$ cat src/rtl/packet_arbiter_pkg.sv
// Shared configuration, types and the round-robin search used by the packet arbiter.
package packet_arbiter_pkg;

  localparam int unsigned P_NBITS    = 32;
  localparam int unsigned P_NOUTPUTS = 8;
  localparam int unsigned TW         = $clog2(P_NOUTPUTS);
  localparam int unsigned PW         = P_NBITS - TW;

  typedef logic [P_NOUTPUTS-1:0] req_t;
  typedef logic [TW-1:0]         idx_t;
  typedef logic [PW-1:0]         payload_t;

  typedef struct packed {
    idx_t     tag;
    payload_t payload;
  } packet_t;

  typedef struct packed {
    logic hit;
    idx_t idx;
  } pick_t;

  // First set request at or after ptr, wrapping; descending loop lets the closest hit win.
  function automatic pick_t rr_pick(input req_t req, input idx_t ptr);
    pick_t pick;
    idx_t  idx;
    pick = '0;
    for (int k = int'(P_NOUTPUTS) - 1; k >= 0; k--) begin
      idx = ptr + idx_t'(k);
      if (req[idx]) begin
        pick.hit = 1'b1;
        pick.idx = idx;
      end
    end
    return pick;
  endfunction

endpackage

$ cat src/rtl/packet_arbiter_if.sv
// Input streams and tagged output stream of the packet arbiter.
interface packet_arbiter_if
  import packet_arbiter_pkg::*;
#(
  parameter int unsigned p_nbits    = P_NBITS,
  parameter int unsigned p_noutputs = P_NOUTPUTS
);
  localparam int unsigned LTW = $clog2(p_noutputs);
  localparam int unsigned LPW = p_nbits - LTW;

  logic [p_noutputs-1:0] valid;
  logic [p_noutputs-1:0] ready_out;
  logic [LPW-1:0]        message_in [p_noutputs];
  logic                  valid_out;
  logic                  ready;
  logic [p_nbits-1:0]    message_out;

  modport master (
    output valid, message_in, ready,
    input  ready_out, valid_out, message_out
  );

  modport slave (
    input  valid, message_in, ready,
    output ready_out, valid_out, message_out
  );
endinterface

$ cat src/rtl/packet_arbiter_rr.sv
// Round-robin arbiter: one-hot grant from a request vector, pointer advances past each grant.
module rr_arbiter_vrtl
  import packet_arbiter_pkg::*;
(
  input  logic clk,
  input  logic reset,
  input  req_t req,
  input  logic en,
  output req_t gnt_c,
  output idx_t gnt_idx_c,
  output logic gnt_vld_c
);

  idx_t  ptr_q, ptr_d;
  pick_t pick_c;

  always_comb begin
    pick_c    = rr_pick(req, ptr_q);
    gnt_vld_c = en & pick_c.hit;
    gnt_idx_c = pick_c.idx;
    gnt_c     = '0;
    ptr_d     = ptr_q;
    if (gnt_vld_c) begin
      gnt_c = req_t'(1) << pick_c.idx;
      ptr_d = pick_c.idx + idx_t'(1);
    end
  end

  always_ff @(posedge clk or negedge reset) begin
    if (!reset) ptr_q <= '0;
    else        ptr_q <= ptr_d;
  end

endmodule

$ cat src/rtl/packet_arbiter.sv
// N-to-1 merge of payload streams into one tagged, registered packet stream.
module packet_arbiter
  import packet_arbiter_pkg::*;
#(
  parameter int unsigned p_nbits    = P_NBITS,
  parameter int unsigned p_noutputs = P_NOUTPUTS
) (
  input logic             clk,
  input logic             reset,
  packet_arbiter_if.slave bus
);

  logic               free_c;
  logic               gnt_vld_c;
  req_t               gnt_c;
  idx_t               gnt_idx_c;
  payload_t           payload_c;
  packet_t            pkt_c;
  logic               valid_out_q, valid_out_d;
  logic [p_nbits-1:0] message_out_q, message_out_d;

  // Output register can take a new packet when empty or draining this cycle.
  assign free_c = ~valid_out_q | bus.ready;

  rr_arbiter_vrtl u_rr (
    .clk       (clk),
    .reset     (reset),
    .req       (bus.valid),
    .en        (free_c & reset),
    .gnt_c     (gnt_c),
    .gnt_idx_c (gnt_idx_c),
    .gnt_vld_c (gnt_vld_c)
  );

  assign payload_c = bus.message_in[gnt_idx_c];
  assign pkt_c     = '{tag: gnt_idx_c, payload: payload_c};

  always_comb begin
    valid_out_d   = valid_out_q;
    message_out_d = message_out_q;
    if (free_c) begin
      valid_out_d = gnt_vld_c;
      if (gnt_vld_c) message_out_d = p_nbits'(pkt_c);
    end
  end

  always_ff @(posedge clk or negedge reset) begin
    if (!reset) begin
      valid_out_q   <= 1'b0;
      message_out_q <= '0;
    end else begin
      valid_out_q   <= valid_out_d;
      message_out_q <= message_out_d;
    end
  end

  assign bus.ready_out   = gnt_c;
  assign bus.valid_out   = valid_out_q;
  assign bus.message_out = message_out_q;

endmodule

$ cat src/flat_wrapper.sv
// flat-port wrapper written by rule: the top's interface ports become plain ports
module packet_arbiter_flat import packet_arbiter_pkg::*;
#(
  parameter int unsigned p_nbits    = P_NBITS,
  parameter int unsigned p_noutputs = P_NOUTPUTS
)
  (clk, reset, bus_valid, bus_message_in, bus_ready, bus_ready_out, bus_valid_out, bus_message_out);
  packet_arbiter_if #(.p_nbits(p_nbits), .p_noutputs(p_noutputs)) bus_i ();
  input logic clk;
  input logic reset;
  input wire logic [$bits(bus_i.valid)-1:0] bus_valid;
  input wire logic [$bits(bus_i.message_in)-1:0] bus_message_in;
  input wire logic [$bits(bus_i.ready)-1:0] bus_ready;
  output wire logic [$bits(bus_i.ready_out)-1:0] bus_ready_out;
  output wire logic [$bits(bus_i.valid_out)-1:0] bus_valid_out;
  output wire logic [$bits(bus_i.message_out)-1:0] bus_message_out;
  assign bus_i.valid = bus_valid;
  assign bus_i.message_in = {>>{bus_message_in}};
  assign bus_i.ready = bus_ready;
  assign bus_ready_out = bus_i.ready_out;
  assign bus_valid_out = bus_i.valid_out;
  assign bus_message_out = bus_i.message_out;
  packet_arbiter #(.p_nbits(p_nbits), .p_noutputs(p_noutputs)) u_core (.clk(clk), .reset(reset), .bus(bus_i));
endmodule
$ cat config.mk
export PLATFORM = ihp-sg13g2
export DESIGN_NAME = packet_arbiter_flat
export DESIGN_NICKNAME = d
export VERILOG_FILES = /design/src/rtl/packet_arbiter_pkg.sv /design/src/rtl/packet_arbiter_if.sv /design/src/rtl/packet_arbiter_rr.sv /design/src/rtl/packet_arbiter.sv /design/src/flat_wrapper.sv
export SDC_FILE = /design/constraint.sdc
export NUM_CORES = 1
export LEC_CHECK = 0
export BUFFER_PORTS_ARGS = -buffer_cell sg13g2_buf_2
export CAP_MARGIN = 25
export CORE_MARGIN = 35
export CORE_UTILIZATION = 25
export DETAILED_ROUTE_END_ITERATION = 10
export SETUP_SLACK_MARGIN = 0.3
export SYNTH_ARGS = -nofsm -noshare
export SYNTH_HDL_FRONTEND = slang
export SYNTH_HIERARCHICAL = 1
export SYNTH_SLANG_ARGS = --single-unit
$ cat constraint.sdc
create_clock -name clk -period 6.35 [get_ports clk]
set_input_delay 0.635 -clock clk [delete_from_list [all_inputs] [get_ports clk]]
set_output_delay 0.635 -clock clk [all_outputs]
set_load 0.02 [all_outputs]
# Yosys cells after proc, flatten, opt, wreduce, memory -nomap -nowiden
# Index checks and enable logic that the tools add are counted.
[totals]
in_bits = 243
regBits = 36
wordCells = 55
[op_classes]
bitwise = 5
magnitude_cmp = 9
reduce_logical = 1
shift = 1
n_mux = 28
add_sub_neg = 8
[op_table]
columns = ["cell", "count"]
rows = [
  ["29-bit binary-select mux with 3-bit select", 1],
  ["29-bit 2-to-1 mux", 2],
  ["3-bit by 4-bit less-than comparator with 1-bit output (second input constant)", 8],
  ["4-bit 2-to-1 mux", 8],
  ["1-bit binary-select mux with 3-bit select", 8],
  ["3-bit adder (second input constant)", 4],
  ["1-bit 2-to-1 mux", 8],
  ["8-bit 2-to-1 mux", 1],
  ["1-bit by 3-bit left shift with 8-bit output (first input constant)", 1],
  ["3-bit by 1-bit adder with 3-bit output (second input constant)", 2],
  ["3-bit by 2-bit adder with 3-bit output (second input constant)", 2],
  ["4-bit greater-or-equal comparator (second input constant)", 1],
  ["3-bit NOT with 4-bit output", 1],
  ["1-bit bitwise AND", 2],
  ["2-bit AND reduction", 1],
  ["1-bit NOT", 1],
  ["1-bit OR", 1],
]

# Depth between registers and ports, before layout
# Gate-level depths: netlist of the first run.
[depth]
word_depth = 15
ltp_mapped = 15
ltp_nobuf = 9

# Hierarchy
# Netlist of the first run, hierarchy kept.
[modules_own_cells]
columns = ["module", "instances", "cells_per_inst", "seq_area_each_um2", "area_per_inst_um2"]
rows = [
  ["packet_arbiter", 1, 238, 1616.6, 5889.5],
  ["rr_arbiter_vrtl", 1, 197, 147.0, 2489.3],
]

# Worst setup path before layout of the first run
# OpenSTA, ideal clock, no wires.
[synth_timing]
path_kind = "input port to output port"
start = "in bus_valid[0]"
end = "out bus_ready_out[4]"
setup_slack_ps = 3819
arrival_ps = 1896
stages = 9
n_path_buf = 1
t_required_ps = 5715
cell_sequence = "buf_2 mux2_1 mux2_1 a221oi_1 o21ai_1 a221oi_1 inv_2 or2_1 nor2_1"
[synth_via]
elab_chain_cells = 12
elab_cells_between_ends = 27
[synth_rtl]
columns = ["item", "line_no", "rtl"]
rows = [
  ["start, declared", "flat_wrapper.sv:11", "input wire logic [$bits(bus_i.valid)-1:0] bus_valid;"],
  ["1-bit binary-select mux with 3-bit select", "packet_arbiter_pkg.sv:30", "if (req[idx]) begin"],
  ["1-bit 2-to-1 mux (implied by the code)", "packet_arbiter_pkg.sv:30", ""],
  ["4-bit 2-to-1 mux (7 in series)", "packet_arbiter_pkg.sv:30", ""],
  ["4-bit 2-to-1 mux (*)", "packet_arbiter_pkg.sv:30", ""],
  ["net u_core.gnt_idx_c[0]", "packet_arbiter.sv:16", "idx_t gnt_idx_c;"],
  ["1-bit by 3-bit left shift with 8-bit output (*)", "packet_arbiter_rr.sv:24", "gnt_c = req_t'(1) << pick_c.idx;"],
  ["8-bit 2-to-1 mux (*)", "packet_arbiter_rr.sv:23", "if (gnt_vld_c) begin"],
  ["end, declared", "flat_wrapper.sv:14", "output wire logic [$bits(bus_i.ready_out)-1:0] bus_ready_out;"],
]
# The timed path passes the listed nets; every way through them passes the cells marked *. The select of a mux whose other input is x is not followed.

# Worst setup path in the final report of the first run
[layout_timing]
start = "reg u_core.u_rr.ptr_q[2]"
end = "out bus_ready_out[4]"
[layout_via]
elab_chain_cells = 13
elab_cells_between_ends = 34
[layout_rtl]
columns = ["item", "line_no", "rtl"]
rows = [
  ["start, declared", "packet_arbiter_rr.sv:14", "idx_t ptr_q, ptr_d;"],
  ["start signal, assigned", "packet_arbiter_rr.sv:31", "else ptr_q <= ptr_d;"],
  ["3-bit adder", "packet_arbiter_pkg.sv:29", "idx = ptr + idx_t'(k);"],
  ["1-bit binary-select mux with 3-bit select", "packet_arbiter_pkg.sv:30", ""],
  ["1-bit 2-to-1 mux (implied by the code)", "packet_arbiter_pkg.sv:30", ""],
  ["4-bit 2-to-1 mux (7 in series)", "packet_arbiter_pkg.sv:30", ""],
  ["4-bit 2-to-1 mux (*)", "packet_arbiter_pkg.sv:30", ""],
  ["net u_core.gnt_idx_c[1]", "packet_arbiter.sv:16", ""],
  ["1-bit by 3-bit left shift with 8-bit output (*)", "packet_arbiter_rr.sv:24", ""],
  ["8-bit 2-to-1 mux (*)", "packet_arbiter_rr.sv:23", ""],
]
# Marks and branches as above.

==> flow_metrics.env, run 1 <==
export IMPL_clockBufferDepth=2
export IMPL_slowest_stage="dfrbpq_1"
export IMPL_well_tap_count=0
export IMPL_tns_ns=0
export IMPL_fillers=2154
export IMPL_die_w_um=253
export IMPL_fanout_violations=0
export IMPL_endpoint_kind="primary output"
export IMPL_drc=0
export IMPL_yosys_area_top_type_share_pct=36.4
export IMPL_clock_latency_ns=0.18
export IMPL_grt_util_metal4_pct=0
export IMPL_cts_resized=0
export IMPL_period_needed_ns=3.43
export IMPL_tightest_slew_ns=0.406
export IMPL_fin_skew_ns=0.00686
export IMPL_start_kind="flip-flop"
export IMPL_grtUsageTotal_pct=6.09
export IMPL_antenna_cells=0
export IMPL_drt_initial_drc_count=259
export IMPL_critPathMaxFanout=8
export IMPL_critPathBufInv=7
export IMPL_yosys_top_cells_area="mux2_1, dfrbpq_1, mux4_1"
export IMPL_grt_pass1_vias=4921
export IMPL_grt_ovfl_total=0
export IMPL_cp_cell_sequence="buf_1, buf_1, buf_1, buf_1, mux2_1, or4_1, a21oi_1, a21o_1, nor4_2, or2_1, inv_1, buf_1, nor2_1, buf_2"
export IMPL_slew_headroom_pct=83.8
export IMPL_core_area_mm2=0.0325
export IMPL_cts_reportedPaths_clkPinSlew_ns=0.03
export IMPL_min_path_type="flip-flop to flip-flop"
export IMPL_antenna_left=0
export IMPL_grt_busiest_layer="Metal2"
export IMPL_port_buffers=283
export IMPL_setup_violations=0
export IMPL_grt_util_metal2_pct=14.0
export IMPL_totalWireLength_mm=30.9
export IMPL_wl_per_cell_um=41.5
export IMPL_cp_required_ns=5.71
export IMPL_die_h_um=253
export IMPL_cts_tree="built"
export IMPL_ys_seq_elements=36
export IMPL_cp_top_family="buffers and inverters"
export IMPL_finalMaxSlewViolations=0
export IMPL_clockRootBuffer="buf_8"
export IMPL_num_vias=4478
export IMPL_register_area_mm2=0.00176
export IMPL_cts_hold_buf=0
export IMPL_arrival_ns=2.79
export IMPL_clock_sinks=36
export IMPL_layout_drive_gt1_share_pct=39.6
export IMPL_outcome="completed"
export IMPL_yosysTopAreaCell="mux2_1"
export IMPL_netlist_area_mm2=0.00838
export IMPL_worst_setup_path_type="flip-flop to primary output"
export IMPL_synth_distinct_cells=32
export IMPL_nNetsFinal=986
export IMPL_antenna_found_initial=0
export IMPL_finalCritPeriodShare_pct=54.0
export IMPL_crit_top_cell="buf_1"
export IMPL_final_cell_mix="buf_2, mux2_1, buf_1, mux4_1, dfrbpq_1"
export IMPL_slowest_delay_ns=0.27
export IMPL_drv_cap=0
export IMPL_gp_congestion=0.645
export IMPL_ys_seq_area_share_pct=21.0
export IMPL_syn_inst=435
export IMPL_num_io_pins=284
export IMPL_syn_to_final_growth_pct=29.3
export IMPL_cts_setup_buffers=0
export IMPL_fp_row_count=47
export IMPL_first_pass_iters=4
export IMPL_rsz0062_at_grt="no"
export IMPL_grtUsagemetal3_pct=10.7
export IMPL_final_common_cell="buf_2"
export IMPL_cts_inserted_buffers=9
export IMPL_syn_nets=678
export IMPL_max_freq_mhz=292
export IMPL_synth_ff_type="dfrbpq_1"
export IMPL_dpl_hpwl_mm=27.6
export IMPL_grt_pass1_wl_mm=41.9
export IMPL_ys_warnings_count=5
export IMPL_initial_core_util_pct=25.8
export IMPL_grt_max_degree=9
export IMPL_die_area_mm2=0.0640
export IMPL_routed_via_density=6.01
export IMPL_finalHoldViolations=0
export IMPL_htreeDepth=3
export IMPL_multi_input_area_mm2=0.00578
export IMPL_syn_avg_cell_area_um2=19.3
## worst paths after layout
path                                                        startpoint  depth (start not counted)  slack [ns]                                     end
max in group asynchronous                                        reset                          4        4.92   u_core/bus.message_out[5]$_DFFE_PN0P_
min in group asynchronous                                        reset                          1        0.70        u_core/bus.valid_out$_DFFE_PN0P_
worst max-delay path                  u_core/u_rr/ptr_q[2]$_DFFE_PN0P_                         14        2.92                        bus_ready_out[4]
worst min register to register  u_core/bus.message_out[23]$_DFFE_PN0P_                          1        0.31  u_core/bus.message_out[23]$_DFFE_PN0P_
worst min-delay path            u_core/bus.message_out[23]$_DFFE_PN0P_                          1        0.31  u_core/bus.message_out[23]$_DFFE_PN0P_
worst max register to register        u_core/u_rr/ptr_q[2]$_DFFE_PN0P_                         17        3.01   u_core/bus.message_out[7]$_DFFE_PN0P_
## flip-flops by register name (all words and copies together) (netlist names)
register                count
u_core/bus.message_out     32
u_core/u_rr/ptr_q           3
u_core/bus.valid_out        1
## per-layer routing
layer   vias up  routed length, µm
Metal3       74              14900
Metal5        -                  0
Metal4        0                365
Metal2     2084              15600
Metal1     2320                  -
## synth_stat cells, types with 2 or more instances
cell type / count
mux2_1: 168
a221oi_1: 8
and2_1: 6
buf_2: 17
buf_1: 6
nor2_1: 20
nor3_1: 11
o21ai_1: 18
mux4_1: 36
nor2b_1: 9
dfrbpq_1: 36
inv_1: 7
or2_1: 8
xnor2_1: 3
nand2_1: 13
buf_8: 3
nand2b_1: 10
a22oi_1: 2
or4_1: 3
or3_1: 2
a21oi_1: 11
a21o_1: 7
buf_4: 14
buf_16: 7
nor4_1: 3
## metrics by stage
step                      area, µm²  cells  setup slack [ns]  utilization [%]  hold slack (ns)
after floorplan                8380    435              3.82                -            0.360
after global placement        10600    732              3.13             32.6            0.308
after detailed placement      10600    732              3.03             32.6            0.309
after CTS                     10800    745              2.92             33.3            0.318
after global routing          10800    745              2.72             33.3            0.327
final                         10800    745              2.92             33.3            0.314
## cell type report
type                    count  share of cell area [%]
repair buffers            344                    27.8
clock buffers               9                    1.96
flip-flops and latches     36                    16.3
clock inverters             4                   0.201
multi-input cells         344                    53.4
inverters                   8                   0.419
## cell families (layout without fill, tap and decap cells)
kind of cell              after synthesis  in the layout  share of synthesized area [%]
DFF                                    36             36                           21.0
buffers and inverters                  55            365                           9.96
AOI/OAI and AO/OA                      46             46                           5.85
muxes                                 204            204                           52.8
and+or+nand+nor                        90             90                           9.70
xor gates and xnor gates                4              4                          0.693
Power of run 1 is left out: the tool's default activity adds up to more than one toggle a clock period on the data nets, which glitch-free logic cannot reach.
==> inputs of run 2 (changes only) <==
- clock period: 6.35 -> 3.15 ns (I/O delays scaled with it)
==> run 2 against run 1 <==
Clock skew down 0.0046 ns. Flip-flop and latch count unchanged. Clock-buffer cell count is the same. Non-clock buffer count rose by 11. Routed wire length rose by 0.72%. Cell count increased by 1.5%. Die area unchanged. Register-to-register slack worse by 2.4 ns. Sequential share of layout area fell by 0.20 points. Utilization rose by 0.42 points. Design area increased by 1.3%.
==> flow_metrics.env, run 2 (synthesized netlist as in run 1, its figures left out) <==
export IMPL_critPathBufInv=4
export IMPL_final_cell_mix="buf_2, mux2_1, buf_1, mux4_1, dfrbpq_1"
export IMPL_gp_congestion=0.635
export IMPL_finalHoldViolations=0
export IMPL_first_pass_iters=4
export IMPL_clock_sinks=36
export IMPL_core_area_mm2=0.0325
export IMPL_ff2ff_path_depth=13
export IMPL_cp_top_family="buffers and inverters"
export IMPL_final_common_cell="buf_2"
export IMPL_die_area_mm2=0.0640
export IMPL_route_metal4_wl_um=488
export IMPL_fp_row_count=47
export IMPL_cts_reportedPaths_clkPinSlew_ns=0.03
export IMPL_routed_via_density=6.06
export IMPL_cts_tree="built"
export IMPL_port_buffers=283
export IMPL_grt_ovfl_total=0
export IMPL_whs_endpoint="u_core/bus.message_out[31]$_DFFE_PN0P_"
export IMPL_worstHoldStart="u_core/bus.message_out[31]$_DFFE_PN0P_"
export IMPL_initial_core_util_pct=25.8
export IMPL_drt_initial_drc_count=264
export IMPL_syn_to_final_growth_pct=30.9
export IMPL_nNetsFinal=997
export IMPL_well_tap_count=0
export IMPL_holdPathStages=1
export IMPL_grt_pass1_vias=4996
export IMPL_worst_setup_path_type="flip-flop to primary output"
export IMPL_num_io_pins=284
export IMPL_arrival_ns=2.33
export IMPL_wl_metal3_mm=15.2
export IMPL_r2r_end="u_core/bus.message_out[14]$_DFFE_PN0P_"
export IMPL_clock_latency_ns=0.17
export IMPL_start_kind="flip-flop"
export IMPL_finalMaxSlewViolations=0
export IMPL_max_freq_mhz=379
export IMPL_die_h_um=253
export IMPL_crit_top_cell="buf_1"
export IMPL_tightest_slew_ns=0.313
export IMPL_die_w_um=253
export IMPL_grt_max_degree=9
export IMPL_finalCritPeriodShare_pct=83.8
export IMPL_slew_headroom_pct=87.5
export IMPL_antenna_cells=0
export IMPL_critPathMaxFanout=8
export IMPL_endpoint_kind="primary output"
export IMPL_slowest_stage="dfrbpq_1"
export IMPL_drv_cap=0
export IMPL_r2r_setup_slack_ns=0.62
export IMPL_tns_ns=0
export IMPL_dpl_hpwl_mm=28.0
export IMPL_antenna_found_initial=0
export IMPL_outcome="completed"
export IMPL_cp_cell_sequence="buf_1, buf_1, buf_1, mux2_1, a221oi_1, mux2_1, o21ai_1, a21o_1, or2_1, or2_1, nor2_1, buf_2"
export IMPL_grtUsageTotal_pct=6.18
export IMPL_min_path_type="flip-flop to flip-flop"
export IMPL_antenna_left=0
export IMPL_fin_skew_ns=0.00222
export IMPL_cts_inserted_buffers=9
export IMPL_totalWireLength_mm=31.1
export IMPL_rsz0062_at_grt="no"
export IMPL_clockRootBuffer="buf_8"
export IMPL_layout_drive_gt1_share_pct=40.9
export IMPL_grt_pass1_wl_mm=42.8
export IMPL_top_layer="Metal4"
export IMPL_slowest_delay_ns=0.28
export IMPL_period_needed_ns=2.64
export IMPL_fanout_violations=0
export IMPL_largest_reg_flops=32
export IMPL_clockBufferDepth=2
export IMPL_setup_violations=0
export IMPL_wl_per_cell_um=41.2
export IMPL_crit_reg2reg_launch="u_core/u_rr/ptr_q[1]$_DFFE_PN0P_"
export IMPL_drc=0
export IMPL_cp_required_ns=2.83
export IMPL_htreeDepth=3
export IMPL_drt_metal2_wl_mm=15.4
export IMPL_num_vias=4582
-- run 2: cell count changes in the layout (fill, tap and decap cells not counted), sizes merged --
cell  change
buf      +11
-- run 2: per-stage QoR --
step | hold slack [ns] | utilization [%] | instances | instance area (µm²) | worst slack (ns)
floorplan | 0.360 | - | 435 | 8380 | 1.08
global placement | 0.309 | 33.0 | 742 | 10700 | 0.547
detailed placement | 0.309 | 33.0 | 742 | 10700 | 0.551
CTS | 0.317 | 33.7 | 755 | 11000 | 0.447
global route | 0.325 | 33.8 | 756 | 11000 | 0.309
finish | 0.314 | 33.8 | 756 | 11000 | 0.509
-- run 2: worst max-delay path by stage --
stage,startpoint,to,slack [ns],cells after the start
floorplan,bus_valid[0],u_core/bus.message_out[10]$_DFFE_PN0P_,1.08,13
global placement,u_core/u_rr/ptr_q[1]$_DFFE_PN0P_,u_core/bus.message_out[17]$_DFFE_PN0P_,0.55,12
detailed placement,bus_valid[4],u_core/bus.message_out[17]$_DFFE_PN0P_,0.55,13
CTS,u_core/u_rr/ptr_q[1]$_DFFE_PN0P_,bus_ready_out[0],0.45,12
global route,u_core/u_rr/ptr_q[1]$_DFFE_PN0P_,bus_ready_out[0],0.31,12
finish,u_core/u_rr/ptr_q[1]$_DFFE_PN0P_,bus_ready_out[2],0.51,12
-- run 2: metal layers --
layer,up-vias,global-route usage [%]
Metal1,2342,-
Metal2,2153,14.1
Metal3,87,10.9
Metal4,0,0
Metal5,-,0
-- run 2: area by class of cell --
cell class,count,area (µm²)
multi-input combinational,344,5780
sequential,36,1760
clock inverter,4,21.8
fill,2133,21500
timing repair buffer,355,3150
clock buffer,9,212
inverter,8,45.4
-- run 2: repair_timing --
item | in CTS | in global routing
resized for setup | 0 | 0
setup endpoints to repair | 0 | 4
hold buffers | 0 | 0
hold endpoints to repair | 0 | 0
setup buffers | 0 | 1
Power of run 2 is left out for the same reason.
==> inputs of run 3 (changes only) <==
- clock period: 3.15 -> 2.6 ns (I/O delays scaled with it)
==> run 3 against run 2 <==
Design area increased by 2.6%. Critical path type is now flip-flop to flip-flop. Critical path depth rose by 1. Clock skew grew 0.0017 ns.
==> flow_metrics.env, run 3 (synthesized netlist as in run 1, its figures left out) <==
export IMPL_finalCritPeriodShare_pct=83.8
export IMPL_final_cell_mix="buf_2, mux2_1, buf_1, mux4_1, dfrbpq_1"
export IMPL_worstHoldStart="u_core/bus.message_out[7]$_DFFE_PN0P_"
export IMPL_well_tap_count=0
export IMPL_routed_via_density=5.99
export IMPL_tightest_slew_ns=0.367
export IMPL_place_inst=742
export IMPL_gp_congestion=0.632
export IMPL_totalWireLength_mm=31.5
export IMPL_nNetsFinal=1012
export IMPL_port_buffers=283
export IMPL_cts_inserted_buffers=9
export IMPL_whs_ns=0.313
export IMPL_grtUsageTotal_pct=6.18
export IMPL_drt_metal2_wl_mm=15.9
export IMPL_grt_ovfl_total=0
export IMPL_antenna_left=0
export IMPL_clock_latency_ns=0.17
export IMPL_clockBufferDepth=2
export IMPL_die_area_mm2=0.0640
export IMPL_num_io_pins=284
export IMPL_tns_ns=0
export IMPL_endpoint_kind="flip-flop"
export IMPL_outcome="completed"
export IMPL_route_metal4_wl_um=415
export IMPL_clock_sinks=36
export IMPL_num_vias=4618
export IMPL_critPathMaxFanout=7
export IMPL_die_w_um=253
export IMPL_final_common_cell="buf_2"
export IMPL_cts_tree="built"
export IMPL_cts_hold_buf=0
export IMPL_wl_metal3_mm=15.2
export IMPL_drt_initial_drc_count=275
export IMPL_clockRootBuffer="buf_8"
export IMPL_initial_core_util_pct=25.8
export IMPL_syn_to_final_growth_pct=34.4
export IMPL_drc=0
export IMPL_fanout_violations=0
export IMPL_die_h_um=253
export IMPL_largest_reg_flops=32
export IMPL_drv_cap=0
export IMPL_wl_per_cell_um=40.8
export IMPL_crit_reg2reg_launch="u_core/u_rr/ptr_q[1]$_DFFE_PN0P_"
export IMPL_worst_setup_path_type="flip-flop to flip-flop"
export IMPL_fin_cells=771
export IMPL_min_path_type="flip-flop to flip-flop"
export IMPL_grt_max_degree=9
export IMPL_antenna_found_initial=0
export IMPL_rsz0062_at_grt="yes"
export IMPL_setup_violations=0
export IMPL_cp_required_ns=2.66
export IMPL_cts_reportedPaths_clkPinSlew_ns=0.03
export IMPL_crit_path_start="u_core/u_rr/ptr_q[1]$_DFFE_PN0P_"
export IMPL_grt_pass1_vias=4966
export IMPL_max_freq_mhz=459
export IMPL_fillers=2087
export IMPL_grt_pass1_wl_mm=42.5
export IMPL_dpl_hpwl_mm=27.7
export IMPL_arrival_ns=2.24
export IMPL_slew_headroom_pct=85.4
export IMPL_core_area_mm2=0.0325
export IMPL_start_kind="flip-flop"
export IMPL_htreeDepth=3
export IMPL_fin_skew_ns=0.00394
export IMPL_finalMaxSlewViolations=0
export IMPL_antenna_cells=0
export IMPL_first_pass_iters=4
export IMPL_fp_row_count=47
export IMPL_layout_drive_gt1_share_pct=44.2
export IMPL_period_needed_ns=2.18
export IMPL_finalHoldViolations=0
==> run 3: changes by cell type in the layout (fill, tap and decap cells not counted), sizes merged <==
cell  previous run  this run
buf            364       379
==> run 3: worst max-delay path, stage by stage, from the launching register on <==
cell      delay (ns)
dfrbpq_2        0.24
buf_8           0.10
mux2_1          0.16
mux2_1          0.14
a221oi_1        0.19
o21ai_1         0.11
a221oi_1        0.21
inv_2           0.10
buf_8           0.10
buf_4           0.08
buf_1           0.15
mux2_1          0.17
mux4_1          0.19
mux2_1          0.11
==> run 3: layout make-up <==
class	instances	area [µm²]	share of cell area, %
Multi-Input combinational cell	344	5800	51.5
Clock inverter	4	21.8	0.193
Clock buffer	9	212	1.89
Inverter	8	52.6	0.467
Sequential cell	36	1770	15.7
Timing Repair Buffer	370	3400	30.2
==> run 3: what timing repair did <==
item / 4_1_cts / 5_1_grt
resized for setup: 13 / 23
pin swaps: 1 / 13
setup buffers: 0 / 16
setup endpoints to repair: 35 / 36
==> run 3: path summary, 6_finish.rpt <==
kind                                                          end  slack, ns  cells past startpoint
max in group asynchronous  u_core/bus.message_out[16]$_DFFE_PN0P_       1.45                      4
hold / removal              u_core/bus.message_out[7]$_DFFE_PN0P_       0.31                      1
setup / recovery           u_core/bus.message_out[28]$_DFFE_PN0P_       0.42                     13
hold reg to reg             u_core/bus.message_out[7]$_DFFE_PN0P_       0.31                      1
min in group asynchronous        u_core/bus.valid_out$_DFFE_PN0P_       0.35                      1
setup reg to reg           u_core/bus.message_out[28]$_DFFE_PN0P_       0.42                     13
==> run 3: per-stage QoR <==
step / util, % / instance area (µm²) / setup slack [ns]
2_1_floorplan: - / 8380 / 0.582
3_3_place_gp: 33.1 / 10800 / 0.252
3_5_place_dp: 33.1 / 10800 / 0.198
4_1_cts: 33.9 / 11000 / 0.307
5_1_grt: 34.7 / 11300 / 0.248
6_report: 34.7 / 11300 / 0.420
==> run 3: per-layer routing <==
layer | track usage [%] | vias to the layer above | part of all wire (%)
Metal1 | - | 2370 | -
Metal2 | 14.4 | 2177 | 50
Metal3 | 10.7 | 71 | 48
Metal4 | 0 | 0 | 1.3
Metal5 | 0 | - | 0
Power of run 3 is left out for the same reason.
